<file path="config.mk">
export PLATFORM = ihp-sg13g2
export DESIGN_NAME = pipe_stage_skid
export DESIGN_NICKNAME = d
export VERILOG_FILES = /design/src/rtl/pipe_pkg.sv /design/src/rtl/pipe_stage_skid.sv
export SDC_FILE = /design/constraint.sdc
export NUM_CORES = 1
export LEC_CHECK = 0
export ABC_AREA = 0
export CAP_MARGIN = 10
export CORE_ASPECT_RATIO = 0.75
export CORE_MARGIN = 17
export CORE_UTILIZATION = 35
export DETAILED_ROUTE_END_ITERATION = 10
export DONT_BUFFER_PORTS = 1
export PLACE_DENSITY = 0.6
export SETUP_SLACK_MARGIN = 0.15
export SYNTH_ARGS = -nofsm -noshare
export SYNTH_HDL_FRONTEND = slang
export SYNTH_SLANG_ARGS = --single-unit
</file>
<file path="constraint.sdc">
create_clock -name clk -period 1.2 [get_ports clk]
set_input_delay 0.24 -clock clk [delete_from_list [all_inputs] [get_ports clk]]
set_output_delay 0.24 -clock clk [all_outputs]
set_load 0.02 [all_outputs]
</file>
<file path="src/rtl/pipe_pkg.sv">
// Shared definitions for the pipeline skid stage: occupancy states,
// the default payload width and a small occupancy helper.
package pipe_pkg;

  // Default payload: PC + rs1 + rs2, each 32 bits.
  localparam int PIPE_W = 96;

  // Occupancy of the stage: nothing held, main register only, main + skid.
  typedef enum logic [1:0] {
    EMPTY = 2'd0,
    BUSY  = 2'd1,
    FULL  = 2'd2
  } skid_state_t;

  // Number of payloads held in a given occupancy state.
  function automatic logic [1:0] held_count(input skid_state_t state);
    case (state)
      BUSY:    held_count = 2'd1;
      FULL:    held_count = 2'd2;
      default: held_count = 2'd0;
    endcase
  endfunction

endpackage

</file>
<file path="src/rtl/pipe_stage_skid.sv">
// Pipeline register stage with a one-entry skid buffer. in_ready is a flop
// output, so the upstream ready path is cut from the downstream out_ready.
// A flush discards every held payload and counts the discarded ones in a
// saturating statistics counter.
module pipe_stage_skid
  import pipe_pkg::*;
#(
  parameter int WIDTH = PIPE_W,
  parameter int CNT_W = 16
) (
  input  logic             clk,
  input  logic             reset,
  input  logic             in_valid,
  input  logic [WIDTH-1:0] in_data,
  output logic             in_ready,
  output logic             out_valid,
  output logic [WIDTH-1:0] out_data,
  input  logic             out_ready,
  input  logic             flush,
  output logic [CNT_W-1:0] drop_cnt
);

  skid_state_t      state_q, state_d;
  logic [WIDTH-1:0] main_q, main_d;
  logic [WIDTH-1:0] skid_q, skid_d;
  logic             in_ready_q, in_ready_d;
  logic [CNT_W-1:0] drop_cnt_q, drop_cnt_d;

  logic             accept;
  logic             consume;
  logic [1:0]       drop_n;
  logic [CNT_W:0]   drop_sum;

  assign out_valid = (state_q != EMPTY);
  assign out_data  = main_q;
  assign in_ready  = in_ready_q;
  assign drop_cnt  = drop_cnt_q;

  assign accept  = in_valid & in_ready_q;
  assign consume = out_valid & out_ready;

  // Payloads discarded by a flush: everything held minus the one consumed
  // in the same cycle; the extra top bit of the sum detects saturation.
  assign drop_n   = held_count(state_q) - {1'b0, consume};
  assign drop_sum = {1'b0, drop_cnt_q} + (CNT_W + 1)'(drop_n);

  // Next-state, datapath steering and statistics update.
  always_comb begin
    // NOTE: every signal assigned here gets a default first so no path leaves
    // it unassigned, which would otherwise infer a latch.
    state_d    = state_q;
    main_d     = main_q;
    skid_d     = skid_q;
    drop_cnt_d = drop_cnt_q;

    if (flush) begin
      // Flush wins over every handshake; the data registers keep their last
      // value so out_data stays stable while out_valid is low.
      state_d    = EMPTY;
      drop_cnt_d = drop_sum[CNT_W] ? '1 : drop_sum[CNT_W-1:0];
    end else begin
      case (state_q)
        EMPTY: begin
          if (accept) begin
            state_d = BUSY;
            main_d  = in_data;
          end
        end
        BUSY: begin
          if (accept && consume) begin
            main_d = in_data;
          end else if (accept) begin
            state_d = FULL;
            skid_d  = in_data;
          end else if (consume) begin
            state_d = EMPTY;
          end
        end
        FULL: begin
          // in_ready is low here, so only the downstream side can move.
          if (consume) begin
            state_d = BUSY;
            main_d  = skid_q;
          end
        end
        default: begin
          state_d = EMPTY;
        end
      endcase
    end

    // Ready for the next cycle is decided from the next occupancy only.
    in_ready_d = (state_d != FULL);
  end

  // State, data and counter registers with synchronous reset.
  always_ff @(posedge clk) begin
    if (reset) begin
      // NOTE: the data registers are reset as well because out_data must
      // read zero after reset, not merely be qualified by out_valid.
      state_q    <= EMPTY;
      main_q     <= '0;
      skid_q     <= '0;
      in_ready_q <= 1'b1;
      drop_cnt_q <= '0;
    end else begin
      // NOTE: non-blocking assignments so every register samples the values
      // from before this edge, independent of statement order.
      state_q    <= state_d;
      main_q     <= main_d;
      skid_q     <= skid_d;
      in_ready_q <= in_ready_d;
      drop_cnt_q <= drop_cnt_d;
    end
  end

endmodule

</file>
<file path="ihp-sg13g2_excerpts/config.mk">
# Some lines of ihp-sg13g2/config.mk
# The design's config.mk overrides what is set with ?=.
export DONT_USE_CELLS += \
sg13g2_lgcp_1 \
sg13g2_sighold \
sg13g2_slgcp_1 \
sg13g2_dfrbp_2
export IO_PLACER_V ?= Metal2
export IO_PLACER_H ?= Metal3
export MIN_ROUTING_LAYER    ?= Metal2
export MAX_ROUTING_LAYER    ?= Metal5
</file>
<file path="ihp-sg13g2_excerpts/tech.lef">
# Some lines of ihp-sg13g2/lef/sg13g2_tech.lef
LAYER Metal2
  TYPE ROUTING ;
  DIRECTION VERTICAL ;
  PITCH 0.48 ;
  WIDTH 0.20 ;
END Metal2
LAYER Metal3
  TYPE ROUTING ;
  DIRECTION HORIZONTAL ;
  PITCH 0.42 ;
  WIDTH 0.20 ;
END Metal3
LAYER Metal4
  TYPE ROUTING ;
  DIRECTION VERTICAL ;
  PITCH 0.48 ;
  WIDTH 0.20 ;
END Metal4
LAYER Metal5
  TYPE ROUTING ;
  DIRECTION HORIZONTAL ;
  PITCH 0.42 ;
  WIDTH 0.20 ;
END Metal5
# Some lines of ihp-sg13g2/lef/sg13g2_stdcell.lef
SITE CoreSite
  CLASS CORE ;
  SIZE 0.48 BY 3.78 ;
END CoreSite
</file>
<file path="ihp-sg13g2_excerpts/setRC.tcl">
# Some lines of ihp-sg13g2/setRC.tcl
# Resistance in kohm and capacitance in pF, per um of wire. Final timing uses extracted values instead.
set_layer_rc -layer Metal2 -resistance 2.53519E-03 -capacitance 1.69121E-04
set_layer_rc -layer Metal3 -resistance 1.54329E-03 -capacitance 1.82832E-04
set_layer_rc -layer Metal4 -resistance 6.31424E-04 -capacitance 1.66454E-04
set_layer_rc -layer Metal5 -resistance 6.84051E-04 -capacitance 8.57431E-05
set_wire_rc -signal -resistance 2.07259E-03 -capacitance 1.73072E-04
set_wire_rc -clock -resistance 2.48603E-03 -capacitance 1.44812E-04
</file>
<file path="ihp-sg13g2_excerpts/cells.lib">
/* An excerpt, not the whole library; the values are those that the flow read. Cells: for some kinds
   of gate, the type with the most instances after synthesis (run 1). It also covers part of the
   worst setup path after layout (run 1). Some of that path's arcs have their delay table, with only
   the index points near the path's slews and loads. The other tables are samples, cut to their
   first index points. Other cells, attributes and tables are omitted. */
/* ihp-sg13g2/lib/sg13g2_stdcell_typ_1p20V_25C.lib */
library (sg13g2_stdcell_typ_1p20V_25C) {
  delay_model : table_lookup;
  capacitive_load_unit (1,pf);
  leakage_power_unit : "1pW";
  time_unit : "1ns";
  voltage_unit : "1V";
  nom_temperature : 25;
  nom_voltage : 1.2;
  operating_conditions (sg13g2_stdcell_typ_1p20V_25C) {
    process : 1;
    temperature : 25;
    voltage : 1.2;
  }
  power_lut_template (POWER_7x7ds1) {
    variable_1 : input_transition_time;
    variable_2 : total_output_net_capacitance;
  }
  lu_table_template (TIMING_DELAY_7x7ds1) {
    variable_1 : input_net_transition;
    variable_2 : total_output_net_capacitance;
  }
  power_lut_template (passive_POWER_7x1ds1) {
    variable_1 : input_transition_time;
  }
  cell (sg13g2_buf_2) {
    area : 9.072;
    pin (X) {
      direction : "output";
      function : "A";
      timing () {
        related_pin : "A";
        timing_sense : positive_unate;
        timing_type : combinational;
        cell_rise (TIMING_DELAY_7x7ds1) {
          index_1 ("0.0966, 0.174, 0.3294");
          index_2 ("0.001, 0.0468, 0.078");
          values ( \
            "0.0935084, 0.164723, 0.20844", \
            "0.117733, 0.190429, 0.234213", \
            "0.152792, 0.229717, 0.272788" \
          );
        }
      }
    }
    pin (A) {
      direction : "input";
      capacitance : 0.00261926;
      rise_capacitance : 0.002663;
      fall_capacitance : 0.00257552;
    }
  }
  cell (sg13g2_dfrbpq_1) {
    area : 48.9888;
    cell_leakage_power : 510.516;
    pin (Q) {
      direction : "output";
      function : "IQ";
    }
    pin (CLK) {
      direction : "input";
      capacitance : 0.00276968;
      rise_capacitance : 0.00296935;
      fall_capacitance : 0.00253673;
      internal_power () {
        rise_power (passive_POWER_7x1ds1) {
          index_1 ("0.0186, 0.0966, 0.174");
          values ( \
            "0.0110468, 0.0106605, 0.0106869" \
          );
        }
      }
    }
    pin (D) {
      direction : "input";
      capacitance : 0.00141962;
      rise_capacitance : 0.00140953;
      fall_capacitance : 0.00142972;
    }
    pin (RESET_B) {
      direction : "input";
      capacitance : 0.00508666;
      rise_capacitance : 0.00509659;
      fall_capacitance : 0.00507838;
    }
    ff (IQ,IQN) {
      clear : "RESET_B'";
      clocked_on : "CLK";
      next_state : "D";
    }
  }
  cell (sg13g2_dfrbpq_2) {
    area : 50.8032;
    pin (Q) {
      direction : "output";
      function : "IQ";
      timing () {
        related_pin : "CLK";
        timing_sense : non_unate;
        timing_type : rising_edge;
        cell_fall (TIMING_DELAY_7x7ds1) {
          index_1 ("0.0186, 0.0966");
          index_2 ("0.001, 0.0468");
          values ( \
            "0.166796, 0.229169", \
            "0.204373, 0.266674" \
          );
        }
      }
    }
    pin (CLK) {
      direction : "input";
      capacitance : 0.00277906;
      rise_capacitance : 0.00297907;
      fall_capacitance : 0.00254571;
    }
    pin (D) {
      direction : "input";
      capacitance : 0.00142328;
      rise_capacitance : 0.00141333;
      fall_capacitance : 0.00143324;
    }
    pin (RESET_B) {
      direction : "input";
      capacitance : 0.00513072;
      rise_capacitance : 0.00514108;
      fall_capacitance : 0.00512209;
    }
    ff (IQ,IQN) {
      clear : "RESET_B'";
      clocked_on : "CLK";
      next_state : "D";
    }
  }
  cell (sg13g2_nand2_1) {
    area : 7.2576;
    cell_leakage_power : 81.2456;
    pin (Y) {
      direction : "output";
      function : "!(A*B)";
      internal_power () {
        related_pin : "B";
        rise_power (POWER_7x7ds1) {
          index_1 ("0.0186, 0.0966, 0.174");
          index_2 ("0.001, 0.0234");
          values ( \
            "0.00191815, 0.00206323", \
            "0.00176814, 0.00192937", \
            "0.00188254, 0.00186873" \
          );
        }
      }
    }
    pin (A) {
      direction : "input";
      capacitance : 0.00288593;
      rise_capacitance : 0.00292764;
      fall_capacitance : 0.00284422;
    }
    pin (B) {
      direction : "input";
      capacitance : 0.00297812;
      rise_capacitance : 0.00309603;
      fall_capacitance : 0.0028602;
    }
  }
  cell (sg13g2_nand2_2) {
    area : 10.8864;
    pin (Y) {
      direction : "output";
      function : "!(A*B)";
      timing () {
        related_pin : "B";
        timing_sense : negative_unate;
        timing_type : combinational;
        cell_fall (TIMING_DELAY_7x7ds1) {
          index_1 ("0.0186, 0.0966");
          index_2 ("0.001, 0.0468, 0.078");
          values ( \
            "0.0335398, 0.133185, 0.199677", \
            "0.0573555, 0.170153, 0.237361" \
          );
        }
      }
    }
    pin (A) {
      direction : "input";
      capacitance : 0.00559162;
      rise_capacitance : 0.00568422;
      fall_capacitance : 0.00549903;
    }
    pin (B) {
      direction : "input";
      capacitance : 0.00571313;
      rise_capacitance : 0.00595231;
      fall_capacitance : 0.00547395;
    }
  }
  cell (sg13g2_nand3b_1) {
    area : 12.7008;
    pin (Y) {
      direction : "output";
      function : "!(!A_N*B*C)";
      timing () {
        related_pin : "A_N";
        timing_sense : positive_unate;
        timing_type : combinational;
        cell_fall (TIMING_DELAY_7x7ds1) {
          index_1 ("0.0186, 0.0966, 0.174");
          index_2 ("0.001, 0.0234");
          values ( \
            "0.0761481, 0.214057", \
            "0.107709, 0.245637", \
            "0.127132, 0.265134" \
          );
        }
      }
    }
    pin (A_N) {
      direction : "input";
      capacitance : 0.00222256;
      rise_capacitance : 0.00225252;
      fall_capacitance : 0.00219259;
    }
    pin (B) {
      direction : "input";
      capacitance : 0.00297309;
      rise_capacitance : 0.00307879;
      fall_capacitance : 0.00286738;
    }
    pin (C) {
      direction : "input";
      capacitance : 0.00298984;
      rise_capacitance : 0.00311115;
      fall_capacitance : 0.00286853;
    }
  }
  cell (sg13g2_nor2_1) {
    area : 7.2576;
    cell_leakage_power : 82.9235;
    pin (Y) {
      direction : "output";
      function : "!(A+B)";
    }
    pin (A) {
      direction : "input";
      capacitance : 0.00304068;
      rise_capacitance : 0.00301218;
      fall_capacitance : 0.00306918;
    }
    pin (B) {
      direction : "input";
      capacitance : 0.00291906;
      rise_capacitance : 0.00299277;
      fall_capacitance : 0.00284534;
    }
  }
  cell (sg13g2_nor2_2) {
    area : 10.8864;
    pin (Y) {
      direction : "output";
      function : "!(A+B)";
      timing () {
        related_pin : "A";
        timing_sense : negative_unate;
        timing_type : combinational;
        cell_rise (TIMING_DELAY_7x7ds1) {
          index_1 ("0.0186, 0.0966");
          index_2 ("0.001, 0.0234");
          values ( \
            "0.0393946, 0.106203", \
            "0.0627281, 0.136898" \
          );
        }
      }
    }
    pin (A) {
      direction : "input";
      capacitance : 0.00580332;
      rise_capacitance : 0.0057576;
      fall_capacitance : 0.00584904;
    }
    pin (B) {
      direction : "input";
      capacitance : 0.00560432;
      rise_capacitance : 0.00575112;
      fall_capacitance : 0.00545751;
    }
  }
  cell (sg13g2_nor3_1) {
    area : 9.072;
    pin (Y) {
      direction : "output";
      function : "!(A+B+C)";
      timing () {
        related_pin : "B";
        timing_sense : negative_unate;
        timing_type : combinational;
        cell_fall (TIMING_DELAY_7x7ds1) {
          index_1 ("0.0186, 0.0966");
          index_2 ("0.001, 0.0234");
          values ( \
            "0.0273602, 0.0768107", \
            "0.0555303, 0.123415" \
          );
        }
      }
    }
    pin (A) {
      direction : "input";
      capacitance : 0.00301098;
      rise_capacitance : 0.00297013;
      fall_capacitance : 0.00305182;
    }
    pin (B) {
      direction : "input";
      capacitance : 0.00302226;
      rise_capacitance : 0.00301265;
      fall_capacitance : 0.00303188;
    }
    pin (C) {
      direction : "input";
      capacitance : 0.00289876;
      rise_capacitance : 0.00297618;
      fall_capacitance : 0.00282134;
    }
  }
  cell (sg13g2_o21ai_1) {
    area : 9.072;
    pin (Y) {
      direction : "output";
      function : "!((A1+A2)*B1)";
      timing () {
        related_pin : "A2";
        timing_sense : negative_unate;
        timing_type : combinational;
        cell_rise (TIMING_DELAY_7x7ds1) {
          index_1 ("0.0186, 0.0966");
          index_2 ("0.001, 0.0234, 0.039");
          values ( \
            "0.0584838, 0.216364, 0.323736", \
            "0.0878974, 0.251992, 0.359716" \
          );
        }
      }
    }
    pin (A1) {
      direction : "input";
      capacitance : 0.00337155;
      rise_capacitance : 0.00346418;
      fall_capacitance : 0.00327892;
    }
    pin (A2) {
      direction : "input";
      capacitance : 0.0033406;
      rise_capacitance : 0.00352754;
      fall_capacitance : 0.00315366;
    }
    pin (B1) {
      direction : "input";
      capacitance : 0.00320963;
      rise_capacitance : 0.00329962;
      fall_capacitance : 0.00311964;
    }
  }
}
</file>
# Word-level counts from Yosys, hierarchy flattened

Index checks and enable logic that the tools add are counted.
W data, S select, Z words.

Word-level logic and storage cells: 36
Input bits: 101
Register bits after elaboration: 211
Output and inout port bits: 114

Bitwise operators: 4
Reductions and logical operators: 6
Eq/ne operators: 6
Add/sub/neg operators: 2
Mux-type cells: 13

Operators by type and width:

| operator             | number |
|---|---|
| $mux W96             | 3 |
| $pmux W96 S3         | 1 |
| $add A16 B2 Y17      | 1 |
| $mux W16             | 1 |
| $mux W2              | 6 |
| $ne A2 B2 Y1 const B | 4 |
| $pmux W2 S3          | 1 |
| $reduce_and A5 Y1    | 1 |
| $pmux W2 S2          | 1 |
| $reduce_and A4 Y1    | 1 |
| $reduce_bool A3 Y1   | 1 |
| $and A1 B1 Y1        | 2 |
| $eq A2 B1 Y1 const B | 1 |
| $eq A2 B2 Y1 const B | 1 |
| $logic_not A2 Y1     | 1 |
| $not A1 Y1           | 2 |
| $reduce_bool A2 Y1   | 1 |
| $sub A2 B1 Y2        | 1 |
| $logic_and A1 B1 Y1  | 1 |

# Logic depth before layout (Yosys ltp)

Gate-level depths: netlist (run 1).

Depth after elaboration: 8
Gate-level depth with buffers: 9
Mapped depth without buffers: 5

# Worst setup path before layout (run 1)

Ideal clock, no wire load.

Path type: reg-to-reg
Start: reg drop_cnt_q[10], in the netlist drop_cnt[10]
End: reg drop_cnt_q[1], in the netlist drop_cnt[1]
Buffers on the path: 3
Setup time: 126 ps
Clock period less this slack: 1,160 ps
Arrival time: 1,034 ps
Required time: 1,074 ps
Stages on the path, launching flop included: 8
Setup slack: 40 ps
Cells stage by stage: dfrbpq_1 buf_4 and4_1 buf_2 and4_1 buf_4 nand4_1 a21oi_1

Longest elaborated chain between the ends: 2

RTL lines:

| item                   | RTL line               | text |
|---|---|---|
| from (decl)            | pipe_stage_skid.sv:27  | `logic [CNT_W-1:0] drop_cnt_q, drop_cnt_d;` |
| from (signal assigned) | pipe_stage_skid.sv:113 | `drop_cnt_q <= drop_cnt_d;` |
| $add A16 B2 Y17        | pipe_stage_skid.sv:45  | `assign drop_sum = {1'b0, drop_cnt_q} + (CNT_W + 1)'(drop_n);` |
| $mux W16               | pipe_stage_skid.sv:60  | `drop_cnt_d = drop_sum[CNT_W] ? '1 : drop_sum[CNT_W-1:0];` |

Every way passes these cells.
A chain may end at the register's enable or synchronous reset.

# Worst setup path in the final report (run 1)

Start: reg state_q[1]
End: reg main_q[46], in the netlist out_data[46]

Longest elaborated chain between the ends: 5
Elaborated cells on any way between the ends: 12
Those cells by class: eq/ne (5); mux (1); bitwise (1); reduce/logical (5)

RTL lines:

| item                        | RTL line               | text |
|---|---|---|
| from (decl)                 | pipe_stage_skid.sv:23  | `skid_state_t state_q, state_d;` |
| from (signal assigned)      | pipe_stage_skid.sv:109 | `state_q <= state_d;` |
| $reduce_bool A2 Y1          | pipe_stage_skid.sv:34  | `assign out_valid = (state_q != EMPTY);` |
| $and A1 B1 Y1               | pipe_stage_skid.sv:40  | `assign consume = out_valid & out_ready;` |
| $logic_and A1 B1 Y1         | pipe_stage_skid.sv:70  | `if (accept && consume) begin` |
| $ne A2 B2 Y1 (no line)      | -                      |  |
| $reduce_and A5 Y1 (no line) | -                      |  |
| to (signal assigned)        | pipe_stage_skid.sv:110 | `main_q <= main_d;` |
| to (decl)                   | pipe_stage_skid.sv:24  | `logic [WIDTH-1:0] main_q, main_d;` |

Parallel ways exist; a longest one is shown, timed or not.

# The excerpt's cells in the synthesized netlist (run 1)

Instances and area:

| cell type                     | number | total area (um2) |
|---|---|---|
| dfrbpq_1                      | 211    | 10,336.6 |
| nand2_1                       | 205    | 1,487.8 |
| nor2_1                        | 116    | 841.9 |
| nor2_2                        | 80     | 870.9 |
| nor3_1                        | 68     | 616.9 |
| buf_2                         | 21     | 190.5 |
| o21ai_1                       | 9      | 81.6 |
| nand3b_1                      | 3      | 38.1 |
| types not in the excerpt (26) | 401    | 5,432.3 |
| total                         | 1,114  | 19,896.7 |

# Worst setup path after layout (run 1), arc by arc

With extracted wires. A load is pins plus wire; the timer also models wire resistance, so a delay can differ from the table's value at that load.

Path type: reg-to-reg
Launch clock arrival: 0.3105 ns

Arcs:

| cell type | arc      | edges        | wire delay to the input (ns) | input transition (ns) | output load (pF) | arc delay (ns) | output arrival (ns) |
|---|---|---|---|---|---|---|---|
| dfrbpq_2  | CLK to Q | rise to fall | 0.0000                       | 0.0287                | 0.0188           | 0.1959         | 0.5064 |
| nand3b_1  | A_N to Y | fall to fall | 0.0001                       | 0.0415                | 0.0079           | 0.1276         | 0.6341 |
| o21ai_1   | A2 to Y  | fall to rise | 0.0001                       | 0.0889                | 0.0105           | 0.1543         | 0.7884 |
| buf_2     | A to X   | rise to rise | 0.0001                       | 0.1396                | 0.0101           | 0.1212         | 0.9098 |
| nand2_2   | B to Y   | rise to fall | 0.0002                       | 0.0365                | 0.0292           | 0.1021         | 1.0121 |
| buf_8     | A to X   | fall to fall | 0.0002                       | 0.1106                | 0.0506           | 0.1220         | 1.1344 |
| buf_16    | A to X   | fall to fall | 0.0014                       | 0.0361                | 0.1267           | 0.0931         | 1.2288 |
| buf_16    | A to X   | fall to fall | 0.0019                       | 0.0391                | 0.0575           | 0.0826         | 1.3133 |
| nor2_2    | A to Y   | fall to rise | 0.0007                       | 0.0267                | 0.0076           | 0.0617         | 1.3756 |
| nor3_1    | B to Y   | rise to fall | 0.0001                       | 0.0528                | 0.0073           | 0.0559         | 1.4317 |

Arrival time: 1.4318 ns
Required time: 1.3828 ns
Setup slack: -0.0489 ns

==> out/results.ini, run 1 <==
[cts]
cts_tree = built
numCtsBuffers = 32
clk_latency_ns = 0.32
cts_buffer_depth = 3
clk_pin_slew_worst_paths_ns = 0.03
htree_levels = 2
clkSinkCount = 211
root_buffer = buf_8

[flow_run]
cap_violations = 0

[placement]
portBuffers = 0
dp_hpwl_um = 29960
place_congestion = 0.5155
dp_cells = 1358

[timing]
rsz0062_at_grt = yes
fmax_mhz = 800.7
period_needed_ns = 1.249
fin_crit_sh_pct = 104.1
clock_skew_ns = 0.01421
maxSlewHeadroom_pct = 81.41
drv_fanout = 0
hold_viol = 0
finalSetupViolations = 68
finalWorstSetupSlack_ns = -0.04894
worst_slew_pin_slew_ns = 0.4661
final_max_slew_viol_count = 0

[global_routing]
antenna_found_initial = 0
grt_pass1_vias = 8690
grt_overflow_total = 0
grt_max_degree = 213
grt_pass1_wl_um = 63140
grtUsageTotal_pct = 7.217

[worst_setup_path]
path_cells = nand3b_1 > o21ai_1 > buf_2 > nand2_2 > buf_8 > buf_16 > buf_16 > nor2_2 > nor3_1
cp_max_fo = 8
worstSetupPathType = flop to flop
slowest_stage = dfrbpq_2
start_kind = flop
path_common_cell = buf_16
cp.arrival_ns = 1.43
end_kind = flop
critPathMaxStageDelay_ns = 0.20
worstPathRequired_ns = 1.38

[pwr]
total_power_mw = 17.05
p_int_mw = 14.22
p_sw_share_pct = 16.61
powerDensity_mw_per_mm2 = 631.8
seq_power_share_pct = 59.1
combPwrFrac_pct = 6.2
p_leak_nw = 2048
clkPwrFrac_pct = 34.7
p_switching_mw = 2.832
max-vdd-ir-drop_mv = 14.00

[logic_synthesis]
synthMuxAreaShare_pct = 9.028
ys_warn_count = 1
synthFlopType = dfrbpq_1
syn_area_sq_mm = 0.01990
ys_seq_area_share_pct = 51.95
synth_comb_area_leader = simple AND/OR/NAND/NOR gates
synth.distinct_cells = 34
synth_xor_area_share_pct = 0.1459
synth_compound_area_share_pct = 5.836
ys_seq_elements = 211
yosys.area_share.simple_pct = 25.85
syn_inst = 1114
avgSynthCellArea_sq_um = 17.86

[cells_and_area]
fill_cells = 3111
multi_input_area_sq_mm = 0.008836
area_growth_pct = 35.66
fin_cells = 1457
antenna_cells = 0
drive_gt1_share_pct = 32.81
layout.nets = 1558
seqCellArea_sq_mm = 0.01036

[die]
initial_core_util_pct = 35.50
die_x_um = 309.3
taps = 0
row_count = 54
dieArea_sq_mm = 0.07438
ioPinCount = 215
coreArea_sq_mm = 0.05604
die-height_um = 240.5

[detailed_routing]
via_count = 8167
avgRoutedWirePerCell_um = 29.10
wl_um = 42400
dr.pass1.iters = 4
remaining_drc_errors = 0
first_iter_violations = 391
via_per_inst = 5.605
antenna_left = 0

[status]
violations = setup timing
outcome = finished, violations left

[min_path]
min_path_type = primary input to flop

worst max-delay path: cells and delay by family (launching register included):
kind	cells	cell delay, ns
simple gates	4	0.35
buf+inv	4	0.41
compound gates	1	0.15
flops	1	0.20
per-layer routing:
layer	vias to the layer above	track usage (%)	wire length [um]
Metal1	4360	-	-
Metal2	3723	17.15	22790
Metal3	84	12.12	19020
Metal4	0	0.04537	592
Metal5	-	0	0
path summary, 6_finish.rpt:
check                           startpoint  slack, ns      endpoint  cells after the start
worst min-delay path                 reset      0.002    skid_q[66]                      1
worst max-delay path            state_q[1]      -0.05  out_data[46]                      9
worst min register to register  skid_q[72]       0.29    skid_q[72]                      2
worst max register to register  state_q[1]      -0.05  out_data[46]                      9
area by class of cell:
type,instances,area share (%)
Inverter,13,0.2689
Tie cell,211,5.673
Sequential cell,211,38.37
Clock buffer,34,5.310
Timing Repair Buffer,192,17.64
Multi-Input combinational cell,796,32.74
Yosys cell counts, types with 3 or more instances:
library cell,n,area share (%)
nor2b_1,7,0.32
and3_1,5,0.32
nand3b_1,3,0.19
o21ai_1,9,0.41
inv_1,13,0.36
buf_4,7,0.51
nor3_2,42,3.4
mux2_1,99,9.0
buf_16,6,1.4
a21oi_1,110,5.0
buf_2,21,0.96
buf_8,22,2.6
a221oi_1,4,0.29
nor2_1,116,4.2
nand4_1,7,0.38
nor3_1,68,3.1
and2_1,13,0.59
nand2_1,205,7.5
buf_1,37,1.3
and4_1,7,0.51
dfrbpq_1,211,52
nor2_2,80,4.4
nand3_1,7,0.32
flip-flops by register name (all words and copies together), names as in the netlist:
register and count:
state_q 2, drop_cnt 16, in_ready 1, skid_q 96, out_data 96
cell usage in the layout, fill, tap and decap left out, types with 2 or more instances in the layout:
cell type / synthesis / final
dlygate4sd3_1: 0 / 19
inv_1: 13 / 12
buf_16: 6 / 92
nand4_1: 7 / 7
dfrbpq_1: 211 / 200
tiehi: 1 / 211
nor2_2: 80 / 146
xnor2_1: 2 / 2
buf_4: 7 / 5
nand2_1: 205 / 110
dfrbpq_2: 0 / 11
buf_1: 37 / 46
and4_1: 7 / 7
nor4_2: 0 / 2
a21oi_1: 110 / 100
buf_8: 22 / 50
mux2_1: 99 / 99
nor3_2: 42 / 48
a21oi_2: 0 / 10
o21ai_1: 9 / 9
a221oi_1: 4 / 4
nand3b_1: 3 / 3
nand2_2: 0 / 95
nor3_1: 68 / 62
and2_1: 13 / 13
or4_1: 2 / 2
nor2b_1: 7 / 7
and3_1: 5 / 5
nand3_1: 7 / 7
buf_2: 21 / 14
nor2_1: 116 / 50
logic make-up after synthesis:
kind of cell | Yosys count
compound gates | 125
simple gates | 570
buf+inv | 106
flops | 211
other cells | 1
mux | 99
xor+xnor | 2
metrics by stage:
stage               hold WS, ns  setup WS [ns]  util, %  area (sq um)  TNS (ns)
finish                 0.001583       -0.04894    48.16         26990    -1.357
global route          -0.001567        -0.1305    48.16         26990    -8.891
CTS                   0.0005961        0.02260    45.93         25740         0
detailed placement       0.2896        -0.1101    38.67         21670    -9.046
global placement         0.2849       -0.08603    38.67         21670    -5.425
floorplan                0.2773        0.09900        -         21510         0
power by group through the flow:
stage | Combinational [mW] | Clock, mW | Sequential [mW]
floorplan | 0.678 | 0 | 10.1
global placement | 0.689 | 0 | 10.2
detailed placement | 0.699 | 0 | 10.2
CTS | 0.904 | 6.02 | 10.1
global route | 1.16 | 6.28 | 10.1
finish | 1.06 | 5.91 | 10.1
what timing repair did:
action / 4_1_cts / 5_1_grt
setup endpoints to repair: 210 / 210
setup buffers: 32 / 14
pin swaps: 108 / 119
endpoints found under the hold margin: 16 / 3
hold buffers: 16 / 3
resized for setup: 235 / 149
Note: power is estimated with default switching activity, not from simulation.
==> run 2, diff against run 1 <==
--- a/config.mk
+++ b/config.mk
@@ -7,7 +7,6 @@
 export LEC_CHECK = 0
 export ABC_AREA = 0
 export CAP_MARGIN = 10
-export CORE_ASPECT_RATIO = 0.75
 export CORE_MARGIN = 17
 export CORE_UTILIZATION = 35
 export DETAILED_ROUTE_END_ITERATION = 10
==> constraint.sdc (replaced) <==
create_clock -name clk -period 1.39 [get_ports clk]
set_input_delay 0.278 -clock clk [delete_from_list [all_inputs] [get_ports clk]]
set_output_delay 0.278 -clock clk [all_outputs]
set_load 0.02 [all_outputs]
==> run 2 against run 1 <==
- the run now ends clean
- final cell count fell by 3.8%
- largest cell class unchanged
- first-iteration DRC count fell by 10%
- sequential share of layout area rose by 4.4 points
- power fell by 15%
- die area fell by 0.23%
- cell area fell by 10%
- global-route usage fell by 0.47 points
- wire length fell by 6.7%
==> out/results.ini, run 2 (synthesis results as in run 1) <==
[status]
outcome = complete, no violations  ; was finished, violations left

[cells_and_area]
drive_gt1_share_pct = 22.13  ; was 32.81%
seqCellArea_sq_mm = 0.01034  ; was 0.01036 sq mm
final_common_cell = tiehi  ; unchanged
multi_input_area_sq_mm = 0.008397  ; was 0.008836 sq mm
final_cell_mix = 211 x tiehi, 209 x dfrbpq_1, 199 x nand2_1, 112 x nor2_2, 108 x a21oi_1  ; was 211 x tiehi, 200 x dfrbpq_1, 146 x nor2_2, 110 x nand2_1, 100 x a21oi_1
fill_cells = 3299  ; was 3111
layout.nets = 1502  ; was 1558
area_growth_pct = 21.42  ; was 35.66%
antenna_cells = 0  ; unchanged

[placement]
dp_hpwl_um = 29610  ; was 29960 um
place_congestion = 0.5161  ; was 0.5155
portBuffers = 0  ; unchanged

[worst_setup_path]
start_kind = flop  ; unchanged
slowest_stage = dfrbpq_2  ; unchanged
cp.arrival_ns = 1.41  ; was 1.43 ns
end_kind = flop  ; unchanged
critPathMaxStageDelay_ns = 0.21  ; was 0.20 ns
worstSetupPathType = flop to flop  ; unchanged
crit_family = simple AND/OR/NAND/NOR gates  ; was buffers and inverters
path_cells = nand3b_1 > o21ai_1 > and2_2 > buf_8 > buf_16 > buf_8 > nor2_1 > nor3_1  ; was nand3b_1 > o21ai_1 > buf_2 > nand2_2 > buf_8 > buf_16 > buf_16 > nor2_2 > nor3_1
cp.buffers_inverters = 3  ; was 4
worstPathRequired_ns = 1.55  ; was 1.38 ns
path_common_cell = buf_8  ; was buf_16
cp_max_fo = 8  ; unchanged

[cts]
clk_pin_slew_worst_paths_ns = 0.03  ; about the same
numCtsBuffers = 32  ; unchanged
clk_latency_ns = 0.31  ; was 0.32 ns
htree_levels = 2  ; unchanged
clkSinkCount = 211  ; unchanged
cts_tree = built  ; unchanged
cts_buffer_depth = 3  ; unchanged
root_buffer = buf_8  ; unchanged

[detailed_routing]
via_per_inst = 5.605  ; about the same
wl_um = 39570  ; was 42400 um
remaining_drc_errors = 0  ; unchanged
wirelength_metal2_um = 20290  ; was 22790 um
avgRoutedWirePerCell_um = 28.25  ; was 29.10 um
dr.pass1.iters = 4  ; unchanged
via_count = 7852  ; was 8167
first_iter_violations = 350  ; was 391
metal4_length_um = 343  ; was 592 um
dr_wl_metal3_um = 18950  ; was 19020 um
antenna_left = 0  ; unchanged

[pwr]
max-vdd-ir-drop_mv = 10.61  ; was 14.00 mV
seq_power_share_pct = 60.0  ; was 59.1%
p_leak_nw = 2134  ; was 2048 nW
combPwrFrac_pct = 5.1  ; was 6.2%
powerDensity_mw_per_mm2 = 599.6  ; was 631.8 mW/mm^2
p_int_mw = 12.14  ; was 14.22 mW
p_switching_mw = 2.349  ; was 2.832 mW
clkPwrFrac_pct = 34.9  ; was 34.7%
p_sw_share_pct = 16.21  ; was 16.61%

[timing]
hold_slack_ns = 0.06234  ; was 0.001583 ns
rsz0062_at_grt = yes  ; unchanged
worst_slew_pin_slew_ns = 0.3485  ; was 0.4661 ns
hold_viol = 0  ; unchanged
fin_crit_sh_pct = 89.92  ; was 104.1%
finalSetupViolations = 0  ; was 68
fin_tns_setup_ns = 0  ; was -1.357 ns
maxSlewHeadroom_pct = 86.10  ; was 81.41%
fmax_mhz = 800.1  ; was 800.7 MHz
period_needed_ns = 1.250  ; was 1.249 ns
final_max_slew_viol_count = 0  ; unchanged
clock_skew_ns = 0.009534  ; was 0.01421 ns
drv_fanout = 0  ; unchanged

[die]
die_x_um = 272.4  ; was 309.3 um
ioPinCount = 215  ; unchanged
initial_core_util_pct = 35.66  ; was 35.50%
dieArea_sq_mm = 0.07422  ; was 0.07438 sq mm
row_count = 62  ; was 54
taps = 0  ; unchanged
die-height_um = 272.4  ; was 240.5 um
coreArea_sq_mm = 0.05580  ; was 0.05604 sq mm

[global_routing]
grt_overflow_total = 0  ; unchanged
grt_pass1_wl_um = 58860  ; was 63140 um
grt_pass1_vias = 8309  ; was 8690
grt_max_degree = 213  ; unchanged
grtUsageTotal_pct = 6.745  ; was 7.217%
antenna_found_initial = 0  ; unchanged

[min_path]
min_path_type = primary input to flop  ; unchanged

[flow_run]
cap_violations = 0  ; unchanged

-- run 2: cell count changes in the layout (fill, tap and decap cells not counted), moves of 13 or more --
cell           delta
buf_4            +13
dlygate4sd3_1    -19
nand2_2          -89
buf_16           -47
nor2_2           -34
nor2_1           +34
nand2_1          +89
-- run 2: cell type report --
cell class              count  share of cell area (%)
flip-flops and latches    211                   42.80
multi-input cells         796                   34.76
inverters                  13                  0.3004
clock buffers              34                   5.933
tie cells                 211                   6.339
repair buffers            136                   9.869
-- run 2: power groups by stage --
stage / logic, mW / clock network [mW] / registers, mW
6_report: 0.735 / 5.06 / 8.69
5_1_grt: 0.808 / 5.39 / 8.71
4_1_cts: 0.615 / 5.16 / 8.70
3_5_place_dp: 0.603 / 0 / 8.77
3_3_place_gp: 0.597 / 0 / 8.76
2_1_floorplan: 0.588 / 0 / 8.71
-- run 2: layer usage --
layer	vias to the layer above	part of all wire (%)	track usage [%]
Metal4	0	0.87	0
Metal2	3535	51	15.16
Metal3	69	48	12.08
Metal5	-	0	0
Metal1	4248	-	-
-- run 2: final timing paths --
| path | cells past startpoint | end | slack (ns) | from |
|---|---|---|---|---|
| setup / recovery | 8 | out_data[66] | 0.14 | state_q[1] |
| setup reg to reg | 8 | out_data[66] | 0.14 | state_q[1] |
| hold / removal | 1 | skid_q[90] | 0.06 | reset |
| hold reg to reg | 2 | skid_q[92] | 0.29 | skid_q[92] |
-- run 2: what timing repair did --
item / 4_1_cts / 5_1_grt
resized for setup: 11 / 142
pin swaps: 4 / 63
setup buffers: 4 / 14
gates cloned: 0 / 0
setup endpoints to repair: 173 / 169
hold buffers: 0 / 0
-- run 2: per-stage QoR --
step / util [%] / worst slack (ns) / cell area, sq um / total power, mW / std cells
after floorplan: - / 0.2298 / 21420 / 9.299 / 1324
after global placement: 38.47 / 0.06019 / 21460 / 9.362 / 1348
after detailed placement: 38.48 / 0.02239 / 21470 / 9.369 / 1349
after CTS: 41.20 / 0.1525 / 22990 / 14.47 / 1387
after global routing: 43.30 / 0.03521 / 24160 / 14.91 / 1401
final: 43.30 / 0.1401 / 24160 / 14.49 / 1401
==> run 3, diff against run 2 <==
--- a/config.mk
+++ b/config.mk
@@ -5,13 +5,12 @@
 export SDC_FILE = /design/constraint.sdc
 export NUM_CORES = 1
 export LEC_CHECK = 0
-export ABC_AREA = 0
+export ABC_AREA = 1
 export CAP_MARGIN = 10
-export CORE_MARGIN = 17
-export CORE_UTILIZATION = 35
+export CORE_UTILIZATION = 47
 export DETAILED_ROUTE_END_ITERATION = 10
 export DONT_BUFFER_PORTS = 1
-export PLACE_DENSITY = 0.6
+export PLACE_DENSITY = 0.75
 export SETUP_SLACK_MARGIN = 0.15
 export SYNTH_ARGS = -nofsm -noshare
 export SYNTH_HDL_FRONTEND = slang
==> run 3 against run 2 <==
- sequential power about the same
- fmax decreased by 7.3%
- die area down 30%
- power shrank 1.2%
- combinational power is 20% lower
- count of clock-buffer cells in the layout is the same
- critical path type unchanged
- largest cell class unchanged
==> out/results.ini, run 3 <==
[placement]
dp_hpwl_um = 27900  ; was 29610 um
dp_cells = 1368  ; was 1349
place_congestion = 0.5173  ; was 0.5161
portBuffers = 0  ; unchanged

[logic_synthesis]
syn_area_sq_mm = 0.01760  ; was 0.01990 sq mm
syn_inst = 1081  ; was 1114
synth.distinct_cells = 23  ; was 34
ys_seq_area_share_pct = 58.74  ; was 51.95%
ys_seq_elements = 211  ; unchanged
yosysTopAreaCell = dfrbpq_1  ; unchanged
avgSynthCellArea_sq_um = 16.28  ; was 17.86 sq um
yosys.cell_count.top_type = a21oi_1  ; was dfrbpq_1
synth_area_leaders = dfrbpq_1 59%, a21oi_1 15%, o21ai_1 10%, nor2_1 4.5%, buf_1 3.5%  ; was dfrbpq_1 52%, mux2_1 9.0%, nand2_1 7.5%, a21oi_1 5.0%, nor2_2 4.4%
ys_warn_count = 1  ; unchanged
synth_top_cell_area_share_pct = 58.74  ; was 51.95%
synthFlopType = dfrbpq_1  ; unchanged
synth_commonest_cells = 295 x a21oi_1, 211 x dfrbpq_1, 197 x o21ai_1  ; was 211 x dfrbpq_1, 205 x nand2_1, 116 x nor2_1

[cells_and_area]
antenna_cells = 0  ; unchanged
final_common_cell = a21oi_1  ; was tiehi
area_growth_pct = 24.15  ; was 21.42%
drive_gt1_share_pct = 11.31  ; was 22.13%
fin_cells = 1415  ; was 1401
final_cell_mix = 293 x a21oi_1, 211 x tiehi, 209 x dfrbpq_1, 197 x o21ai_1, 112 x inv_1  ; was 211 x tiehi, 209 x dfrbpq_1, 199 x nand2_1, 112 x nor2_2, 108 x a21oi_1
final_util_pct = 59.90  ; was 43.30%
layout.nets = 1516  ; was 1502
seqCellArea_sq_mm = 0.01034  ; unchanged
multi_input_area_sq_mm = 0.006011  ; was 0.008397 sq mm
fill_cells = 1862  ; was 3299

[cts]
cts_tree = built  ; unchanged
clk_pin_slew_worst_paths_ns = 0.03  ; about the same
htree_levels = 2  ; unchanged
clk_latency_ns = 0.30  ; was 0.31 ns
cts_buffer_depth = 3  ; unchanged
clkSinkCount = 211  ; unchanged
root_buffer = buf_8  ; unchanged
numCtsBuffers = 32  ; unchanged

[die]
dieArea_sq_mm = 0.05221  ; was 0.07422 sq mm
die-height_um = 228.5  ; was 272.4 um
initial_core_util_pct = 48.25  ; was 35.66%
die_x_um = 228.5  ; was 272.4 um
taps = 0  ; unchanged
row_count = 50  ; was 62
ioPinCount = 215  ; unchanged
coreArea_sq_mm = 0.03647  ; was 0.05580 sq mm

[worst_setup_path]
cp.arrival_ns = 1.52  ; was 1.41 ns
worstPathRequired_ns = 1.56  ; was 1.55 ns
worstSetupPathType = flop to flop  ; unchanged
path_cells = nand2_1 > nor3_1 > inv_1 > nor3_2 > nand2_2 > nor2_2 > nand3_1 > buf_4 > buf_16 > a21oi_2  ; was nand3b_1 > o21ai_1 > and2_2 > buf_8 > buf_16 > buf_8 > nor2_1 > nor3_1
end_kind = flop  ; unchanged
r2r_slack_ns = 0.04  ; was 0.14 ns
slowest_stage = dfrbpq_1  ; was dfrbpq_2
r2r-end = drop_cnt[8]  ; was out_data[66]
cp_max_fo = 8  ; unchanged
timing.rr.start = drop_cnt[8]  ; was state_q[1]
critPathMaxStageDelay_ns = 0.19  ; was 0.21 ns
r2r_cells = 10  ; was 8
start_kind = flop  ; unchanged

[global_routing]
grt_pass1_vias = 8114  ; was 8309
grtUsageTotal_pct = 8.833  ; was 6.745%
antenna_found_initial = 0  ; unchanged
grt_max_degree = 18  ; was 213
grt_pass1_wl_um = 54450  ; was 58860 um
grt_overflow_total = 0  ; unchanged

[timing]
fmax_mhz = 741.3  ; was 800.1 MHz
rsz0062_at_grt = yes  ; unchanged
period_needed_ns = 1.349  ; was 1.250 ns
drv_fanout = 0  ; unchanged
hold_slack_ns = 0.03199  ; was 0.06234 ns
hold_viol = 0  ; unchanged
clock_skew_ns = 0.01078  ; was 0.009534 ns
finalSetupViolations = 0  ; unchanged
worst_slew_pin_slew_ns = 0.1988  ; was 0.3485 ns
final_max_slew_viol_count = 0  ; unchanged
fin_tns_setup_ns = 0  ; unchanged
maxSlewHeadroom_pct = 92.07  ; was 86.10%
fin_crit_sh_pct = 97.05  ; was 89.92%

[min_path]
min_path_cells = 1  ; unchanged
holdPathEnd = drop_cnt[3]  ; was skid_q[90]
holdCritStartpoint = reset  ; unchanged
min_path_type = primary input to flop  ; unchanged

[detailed_routing]
dr.pass1.iters = 4  ; unchanged
wl_um = 35670  ; was 39570 um
dr_wl_metal3_um = 15690  ; was 18950 um
metal4_length_um = 531  ; was 343 um
via_per_inst = 5.653  ; was 5.605
antenna_left = 0  ; unchanged
remaining_drc_errors = 0  ; unchanged
avgRoutedWirePerCell_um = 25.21  ; was 28.25 um
first_iter_violations = 365  ; was 350
via_count = 7999  ; was 7852
wirelength_metal2_um = 19450  ; was 20290 um

[status]
outcome = complete, no violations  ; unchanged

[pwr]
p_leak_nw = 1051  ; was 2134 nW
max-vdd-ir-drop_mv = 11.28  ; was 10.61 mV
powerDensity_mw_per_mm2 = 655.3  ; was 599.6 mW/mm^2

[flow_run]
cap_violations = 0  ; unchanged

==> run 3: changes by cell type in the layout (fill, tap and decap cells not counted), sizes merged, moves of 99 or more <==
cell,previous run,this run
a21oi,110,306
inv,13,115
mux2,99,0
nand2,205,28
nor3,110,6
o21ai,9,197
==> run 3: worst max-delay path by stage <==
stage | startpoint | end | cells past startpoint
6_report | drop_cnt[8] | drop_cnt[8] | 10
2_1_floorplan | out_ready | drop_cnt[11] | 12
3_5_place_dp | out_ready | drop_cnt[8] | 11
4_1_cts | state_q[1] | drop_cnt[8] | 13
5_1_grt | drop_cnt[8] | drop_cnt[8] | 10
3_3_place_gp | out_ready | drop_cnt[3] | 11
==> run 3: area by class of cell <==
type	instances	share of cell area (%)
clock buffer	34	6.561
inverter	115	2.973
multi-input combinational	665	27.52
sequential	211	47.33
tie	211	7.010
timing repair buffer	179	8.605
==> run 3: cell families (layout without fill, tap and decap cells) <==
kind of cell | count (synthesis) | count (layout) | share of synthesized area (%)
buf+inv | 204 | 328 | 7.465
xor+xnor | 9 | 9 | 0.7424
other cells | 1 | 211 | 0.04125
simple gates | 153 | 153 | 6.733
flops | 211 | 211 | 58.74
compound gates | 503 | 503 | 26.27
==> run 3: per-stage QoR <==
stage | total power [mW] | setup slack, ns | cell area, sq um
after floorplan | 9.114 | 0.08974 | 19170
after global placement | 9.312 | 0.06154 | 20000
after detailed placement | 9.336 | -0.01686 | 20010
after CTS | 14.34 | 0.1459 | 21530
after global routing | 14.68 | -0.02312 | 21850
final | 14.32 | 0.04102 | 21850
==> run 3: critical path, delay by kind of cell (launching register included) <==
kind	cells	cell delay, ns
compound gates	1	0.07
buf+inv	3	0.31
flops	1	0.19
simple gates	6	0.65
==> run 3: repair_timing <==
item | CTS | global route
hold buffers | 0 | 1
endpoints found under the hold margin | 0 | 4
endpoints found under the setup margin | 87 | 138
gates resized for setup | 7 | 55
pin swaps | 3 | 7
setup buffers | 5 | 7
==> run 3: metal layers <==
metal	track usage (%)	vias up	part of all wire (%)
Metal5	0	-	0
Metal1	-	4258	-
Metal2	21.65	3621	55
Metal4	0.03352	0	1.5
Metal3	14.34	120	44
==> run 3: power by group <==
group	internal [mW]	total, mW	switching, mW
clock network	3.27	5.00	1.73
logic	0.225	0.589	0.364
registers	8.51	8.72	0.217
total	12.0	14.3	2.31
